`src/rtl/alu_dec_if.sv`:
```
// Handshake and decoded-field bundle between the instruction source, the
// alu_dec decoder and the ALU/execute stage.
interface alu_dec_if;
   logic        instr_valid;
   logic [31:0] instr;
   logic        instr_ready;
   logic        alu_valid;
   logic        alu_ready;
   logic [3:0]  alu_decode;
   logic [4:0]  rs1_addr;
   logic [4:0]  rs2_addr;
   logic [4:0]  rd_addr;
   logic        imm_sel;
   logic [31:0] imm;
   logic        illegal;
   logic [7:0]  illegal_cnt;

   modport master (
      output instr_valid, instr, alu_ready,
      input  instr_ready, alu_valid, alu_decode, rs1_addr, rs2_addr, rd_addr,
             imm_sel, imm, illegal, illegal_cnt
   );

   modport slave (
      input  instr_valid, instr, alu_ready,
      output instr_ready, alu_valid, alu_decode, rs1_addr, rs2_addr, rd_addr,
             imm_sel, imm, illegal, illegal_cnt
   );
endinterface

```
`src/rtl/alu_dec.sv`:
```
// Two-stage RV32 ALU decoder (S1 raw instruction, S2 decoded fields).
// Optional I-type immediate decode enabled by macro ALU_DEC_IMM_EN.
module alu_dec (
   input logic     clk,
   input logic     reset,
   alu_dec_if.slave bus
);
   localparam int unsigned IW = 32;
   localparam int unsigned AW = 5;
   localparam int unsigned OPW = 4;
   localparam int unsigned CW = 8;

   localparam logic [6:0] OPC_R = 7'b0110011;
   localparam logic [6:0] OPC_I = 7'b0010011;
   localparam logic [OPW-1:0] OP_ILL = 4'hF;
   localparam logic [CW-1:0] CNT_MAX = 8'hFF;

   typedef struct packed {
      logic [OPW-1:0] op;
      logic [AW-1:0]  rs1;
      logic [AW-1:0]  rs2;
      logic [AW-1:0]  rd;
      logic           imm_sel;
      logic           illegal;
   } dec_t;

   logic          s1_valid;
   logic [IW-1:0] s1_instr;
   logic          s2_valid;
   dec_t          s2_dec;
   dec_t          d_c;
   logic [CW-1:0] cnt;
   logic          s2_adv_c;
   logic          s1_adv_c;
   logic          accept_c;
   logic          deliver_c;

   logic [6:0] opcode_c;
   logic [2:0] funct3_c;
   logic [6:0] funct7_c;

   assign opcode_c = s1_instr[6:0];
   assign funct3_c = s1_instr[14:12];
   assign funct7_c = s1_instr[31:25];

   // Stage advance: S2 moves when empty or delivering, S1 when empty or S2 moves.
   assign s2_adv_c    = !s2_valid || bus.alu_ready;
   assign s1_adv_c    = !s1_valid || s2_adv_c;
   assign bus.instr_ready = reset && s1_adv_c;
   assign accept_c    = bus.instr_valid && bus.instr_ready;
   assign deliver_c   = s2_valid && bus.alu_ready;

`ifdef ALU_DEC_IMM_EN
   logic [IW-1:0] d_imm_c;
   logic [IW-1:0] s2_imm;
`endif

   // Decode of the instruction held in S1.
   always_comb begin
      d_c         = '0;
      d_c.op      = OP_ILL;
      d_c.illegal = 1'b1;
      d_c.rs1     = s1_instr[19:15];
      d_c.rs2     = s1_instr[24:20];
      d_c.rd      = s1_instr[11:7];
`ifdef ALU_DEC_IMM_EN
      d_imm_c     = '0;
`endif
      if (opcode_c == OPC_R) begin
         d_c.illegal = 1'b0;
         unique case ({funct7_c, funct3_c})
            10'b0000000_000: d_c.op = 4'd2;
            10'b0100000_000: d_c.op = 4'd6;
            10'b0000000_001: d_c.op = 4'd3;
            10'b0000000_010: d_c.op = 4'd4;
            10'b0000000_011: d_c.op = 4'd5;
            10'b0000000_100: d_c.op = 4'd7;
            10'b0100000_101: d_c.op = 4'd8;
            10'b0000000_110: d_c.op = 4'd1;
            10'b0000000_111: d_c.op = 4'd0;
            default: begin
               d_c.op      = OP_ILL;
               d_c.illegal = 1'b1;
            end
         endcase
      end
`ifdef ALU_DEC_IMM_EN
      else if (opcode_c == OPC_I) begin
         d_c.illegal = 1'b0;
         d_imm_c     = {{20{s1_instr[31]}}, s1_instr[31:20]};
         unique case (funct3_c)
            3'b000: d_c.op = 4'd2;
            3'b010: d_c.op = 4'd4;
            3'b011: d_c.op = 4'd5;
            3'b100: d_c.op = 4'd7;
            3'b110: d_c.op = 4'd1;
            3'b111: d_c.op = 4'd0;
            3'b001: begin
               d_c.op      = (funct7_c == 7'b0000000) ? 4'd3 : OP_ILL;
               d_c.illegal = (funct7_c != 7'b0000000);
               d_imm_c     = IW'(s1_instr[24:20]);
            end
            3'b101: begin
               d_c.op      = (funct7_c == 7'b0100000) ? 4'd8 : OP_ILL;
               d_c.illegal = (funct7_c != 7'b0100000);
               d_imm_c     = IW'(s1_instr[24:20]);
            end
            default: begin
               d_c.op      = OP_ILL;
               d_c.illegal = 1'b1;
            end
         endcase
         if (d_c.illegal) begin
            d_imm_c = '0;
         end else begin
            d_c.imm_sel = 1'b1;
            d_c.rs2     = '0;
         end
      end
`endif
   end

   // Pipeline registers and saturating illegal-beat counter.
   always_ff @(posedge clk or negedge reset) begin
      if (!reset) begin
         s1_valid <= 1'b0;
         s1_instr <= '0;
         s2_valid <= 1'b0;
         s2_dec   <= '0;
         cnt      <= '0;
`ifdef ALU_DEC_IMM_EN
         s2_imm   <= '0;
`endif
      end else begin
         if (s1_adv_c) begin
            s1_valid <= accept_c;
            if (accept_c) begin
               s1_instr <= bus.instr;
            end
         end
         if (s2_adv_c) begin
            s2_valid <= s1_valid;
            if (s1_valid) begin
               s2_dec <= d_c;
`ifdef ALU_DEC_IMM_EN
               s2_imm <= d_imm_c;
`endif
            end
         end
         if (deliver_c && s2_dec.illegal && (cnt != CNT_MAX)) begin
            cnt <= cnt + CW'(1);
         end
      end
   end

   assign bus.alu_valid   = s2_valid;
   assign bus.alu_decode  = s2_dec.op;
   assign bus.rs1_addr    = s2_dec.rs1;
   assign bus.rs2_addr    = s2_dec.rs2;
   assign bus.rd_addr     = s2_dec.rd;
   assign bus.imm_sel     = s2_dec.imm_sel;
   assign bus.illegal     = s2_dec.illegal;
   assign bus.illegal_cnt = cnt;
`ifdef ALU_DEC_IMM_EN
   assign bus.imm         = s2_imm;
`else
   assign bus.imm         = '0;
`endif
endmodule
```
`src/flat_wrapper.sv`:
```
// flat-port wrapper written by rule: the top's interface ports become plain ports
module alu_dec_flat 
  (clk, reset, bus_instr_valid, bus_instr, bus_alu_ready, bus_instr_ready, bus_alu_valid, bus_alu_decode, bus_rs1_addr, bus_rs2_addr, bus_rd_addr, bus_imm_sel, bus_imm, bus_illegal, bus_illegal_cnt);
  alu_dec_if bus_i ();
  input logic clk;
  input logic reset;
  input wire logic [$bits(bus_i.instr_valid)-1:0] bus_instr_valid;
  input wire logic [$bits(bus_i.instr)-1:0] bus_instr;
  input wire logic [$bits(bus_i.alu_ready)-1:0] bus_alu_ready;
  output wire logic [$bits(bus_i.instr_ready)-1:0] bus_instr_ready;
  output wire logic [$bits(bus_i.alu_valid)-1:0] bus_alu_valid;
  output wire logic [$bits(bus_i.alu_decode)-1:0] bus_alu_decode;
  output wire logic [$bits(bus_i.rs1_addr)-1:0] bus_rs1_addr;
  output wire logic [$bits(bus_i.rs2_addr)-1:0] bus_rs2_addr;
  output wire logic [$bits(bus_i.rd_addr)-1:0] bus_rd_addr;
  output wire logic [$bits(bus_i.imm_sel)-1:0] bus_imm_sel;
  output wire logic [$bits(bus_i.imm)-1:0] bus_imm;
  output wire logic [$bits(bus_i.illegal)-1:0] bus_illegal;
  output wire logic [$bits(bus_i.illegal_cnt)-1:0] bus_illegal_cnt;
  assign bus_i.instr_valid = bus_instr_valid;
  assign bus_i.instr = bus_instr;
  assign bus_i.alu_ready = bus_alu_ready;
  assign bus_instr_ready = bus_i.instr_ready;
  assign bus_alu_valid = bus_i.alu_valid;
  assign bus_alu_decode = bus_i.alu_decode;
  assign bus_rs1_addr = bus_i.rs1_addr;
  assign bus_rs2_addr = bus_i.rs2_addr;
  assign bus_rd_addr = bus_i.rd_addr;
  assign bus_imm_sel = bus_i.imm_sel;
  assign bus_imm = bus_i.imm;
  assign bus_illegal = bus_i.illegal;
  assign bus_illegal_cnt = bus_i.illegal_cnt;
  alu_dec u_core (.clk(clk), .reset(reset), .bus(bus_i));
endmodule
```
`config.mk`:
```
export PLATFORM = asap7
export DESIGN_NAME = alu_dec_flat
export DESIGN_NICKNAME = d
export VERILOG_FILES = /design/src/rtl/alu_dec_if.sv /design/src/rtl/alu_dec.sv /design/src/flat_wrapper.sv
export SDC_FILE = /design/constraint.sdc
export NUM_CORES = 1
export LEC_CHECK = 0
export ABC_AREA = 1
export BUFFER_PORTS_ARGS = -buffer_cell BUFx2_ASAP7_75t_R
export CAP_MARGIN = 0
export CORE_MARGIN = 0.5
export CORE_UTILIZATION = 58
export CORNER = TC
export CTS_CLUSTER_DIAMETER = 5
export CTS_CLUSTER_SIZE = 10
export DETAILED_ROUTE_END_ITERATION = 8
export PLACE_DENSITY = 0.95
export SKIP_CTS_REPAIR_TIMING = 1
export SLEW_MARGIN = 20
export SYNTH_ARGS = -nofsm -noshare
export SYNTH_HDL_FRONTEND = slang
export SYNTH_SLANG_ARGS = --single-unit
export TNS_END_PERCENT = 20
```
`constraint.sdc`:
```
# times in ps, capacitances in fF
create_clock -name clk -period 480 [get_ports clk]
set_clock_uncertainty 5 [all_clocks]
set_input_delay 48 -clock clk [delete_from_list [all_inputs] [get_ports clk]]
set_output_delay 48 -clock clk [all_outputs]
set_load 0.5 [all_outputs]
```
==> reports/metrics.cfg <==
[run_status]
status=finished, final reports clean

[hold_path]
hold_class=in -> reg
min_path_cells=3

[yosys]
synth_top_cell_by_area=DFFASRHQNx1
yosysTopAreaCellShare_pct=50.9
synth_area_sq_um=46.1
syn_area_per_cell_sq_um=0.144
yosys-top-cells-area=DFFASRHQNx1 (51%), NOR2x1 (12%), AO21x1 (6.1%)
synthDistinctLibCells=26
synth-seq-cells=62
yosys_warnings=1
synthCells=321
seq_area_frac_synth_pct=50.9

[routing]
drtPass1Iterations=4
drt_wl_total_microns=740
num_vias=3033
wire_per_inst_microns=1.35
vias_per_cell=5.53
drt_iter0_drc=54
ant_nets=0
post-route-drc-count=0

[clock_tree]
cts_root_buf=BUFx2
h-tree-depth=3
cts_sinks=62
insertion_delay_ps=65
numCtsBuffers=9
cts_tree=done
cts_buffer_depth=2
path_clk_slew_ps=33

[flow_run]
drv_cap=0

[global_route]
use_m4_pct=4.18
m3_usage_pct=18.4
grt_overflow_total=0
grt_pass1_wl_microns=1190
top_usage_layer=M2
grtUsageTotal_pct=9.49
grt_max_degree=66
grt_pass1_vias=2827
use_m2_pct=20.6

[power]
seq_power_share_pct=45.3
p_switching_mw=0.149
finalPower_mw=0.427
clkPwrFrac_pct=24.4
power_density_nw_per_um2=7510
power_leakage_nw=35.2
ir_drop_mv=1.93
p_comb_share_pct=30.3
intPower_mw=0.278
netSwitchingFraction_pct=34.8

[critical_path]
max_stage_delay_ps=92
crit_path_end_kind=flip-flop
reg2regPathDepth=6
crit_type=reg -> reg
cp-start-kind=flip-flop
cp_max_fo=23
cp.required_ps=520
crit_chain=INVx2 > AO21x1 > NOR3x1 > INVx1 > AOI21x1 > AOI21x1
cpMostUsedCell=AOI21x1
cp_data_arrival_time_ps=363
cpMaxStageDelayCell=AO21x1

[placement]
place_congestion=0.519
place_inst=500
numPortBuffers=65
dpl.hpwl_microns=535

[floorplan]
die_width_microns=9.92
dieArea_sq_um=98.4
start_util_pct=60.3
std_cell_rows=32
coreArea_sq_um=76.5
fp.dieH_microns=9.92
ioPinCount=99

[timing]
fmax_mhz=3100
hold_violations=0
period_needed_ps=323
tns_ps=0
rsz0062_at_grt=no
finalCritPeriodShare_pct=67.3
final_max_slew_viol_count=0
max_slew.worst_pin.slew_ps=199
setup_violations=0
timing.slew.headroom_pct=37.9

[final_layout]
finalNetCount=515
drive_gt1_share_pct=32.0
instances_no_fill=548
fillers=368
antenna_cells=0
area_growth_pct=23.3

final cells by class:
type                       count  area (sq um)  area share [%]
tie                           95          4.16            7.31
inverter                      40          1.81            3.18
sequential                    62          23.5            41.3
clock inverter                 5         0.481           0.846
timing repair buffer          99          7.25            12.7
multi-input combinational    172          16.7            29.4
clock buffer                  11          1.06            1.87
tap                           64          1.87            3.28
power by group through the flow:
| stage | combinational [mW] | sequential, mW | clock (mW) |
|---|---|---|---|
| floorplan | 0.0986 | 0.194 | 0 |
| global placement | 0.123 | 0.197 | 0 |
| detailed placement | 0.125 | 0.198 | 0 |
| CTS | 0.125 | 0.194 | 0.104 |
| global route | 0.137 | 0.195 | 0.110 |
| finish | 0.129 | 0.194 | 0.104 |
per-stage QoR:
stage	utilization (%)	cell area [sq um]	hold WS [ps]	worst slack, ps
floorplan	-	50.2	21.8	235
global placement	69.2	53.0	50.9	166
detailed placement	69.2	53.0	52.4	157
CTS	71.3	54.5	-8.87	154
global route	74.3	56.9	2.07	138
finish	74.3	56.9	7.32	157
registers in the layout, indices dropped and copies added, names as in the netlist:
signal,count
u_core.bus.alu_decode,4
u_core.s1_valid,1
u_core.bus.rd_addr,5
u_core.bus.illegal,1
u_core.bus.illegal_cnt,8
u_core.s1_instr,32
u_core.bus.alu_valid,1
u_core.bus.rs1_addr,5
u_core.bus.rs2_addr,5
cell usage after synthesis:
| cell type | number |
|---|---|
| NAND3x1 | 8 |
| BUFx3 | 5 |
| INVx1 | 36 |
| TIEHIx1 | 1 |
| OA21x2 | 3 |
| BUFx6f | 1 |
| TIELOx1 | 1 |
| NOR2x2 | 1 |
| AO21x1 | 32 |
| INVx2 | 4 |
| OAI21x1 | 3 |
| AND3x1 | 2 |
| DFFASRHQNx1 | 62 |
| NOR3x1 | 1 |
| XOR2x2 | 3 |
| AND4x1 | 1 |
| NAND2x1 | 15 |
| AOI21x1 | 6 |
| AO21x2 | 20 |
| BUFx12f | 3 |
| AND2x2 | 8 |
| OR3x1 | 2 |
| BUFx2 | 36 |
| AND2x4 | 1 |
| XOR2x1 | 1 |
| NOR2x1 | 65 |
metal layers:
metal  wire, microns  share of wire, %
M6                 0                 0
M5                41               5.5
M2               251                34
M3               364                49
M7                 0                 0
M4                83                11
logic make-up (layout without fill, tap and decap cells):
family	after synthesis	count (layout)	share of synthesized area, %
AO/OA/AOI/OAI	64	64	13.4
XOR/XNOR	4	4	1.42
buffers and inverters	85	155	12.6
flip-flops	62	62	50.9
other	2	95	0.190
AND/OR/NAND/NOR	104	104	21.4
path summary, 6_finish.rpt:
kind / endpoint / slack (ps) / start
worst max-delay path: u_core.bus.alu_decode[0] / 157 / u_core.bus.alu_valid
worst min-delay path: u_core.bus.alu_valid / 7 / bus_alu_ready
worst max register to register: u_core.bus.alu_decode[0] / 157 / u_core.bus.alu_valid
worst min register to register: u_core.bus.illegal_cnt[7] / 51 / u_core.bus.illegal_cnt[7]
max in group asynchronous: u_core.bus.alu_valid / 396 / reset
min in group asynchronous: u_core.bus.rs1_addr[3] / 19 / reset
critical path, delay by kind of cell, from the launching register on:
kind,cells,cell delay (ps)
AOI/OAI and AO/OA,3,128
buffers and inverters,2,40
DFF,1,73
and+or+nand+nor,1,57
cells in the final DEF (no fill, tap or decap), types with 2 or more instances in the layout:
cell type	instances
BUFx2	106
NOR2x1	65
DFFASRHQNx1	62
TIEHIx1	62
INVx1	36
TIELOx1	33
AO21x1	32
AO21x2	20
NAND2x1	15
AND2x2	8
NAND3x1	8
AOI21x1	6
INVx2	4
OA21x2	3
XOR2x2	3
OAI21x1	3
AND3x1	2
OR3x1	2
BUFx10	2
INVx5	2
BUFx3	2
Power figures use the tool's default switching activity.
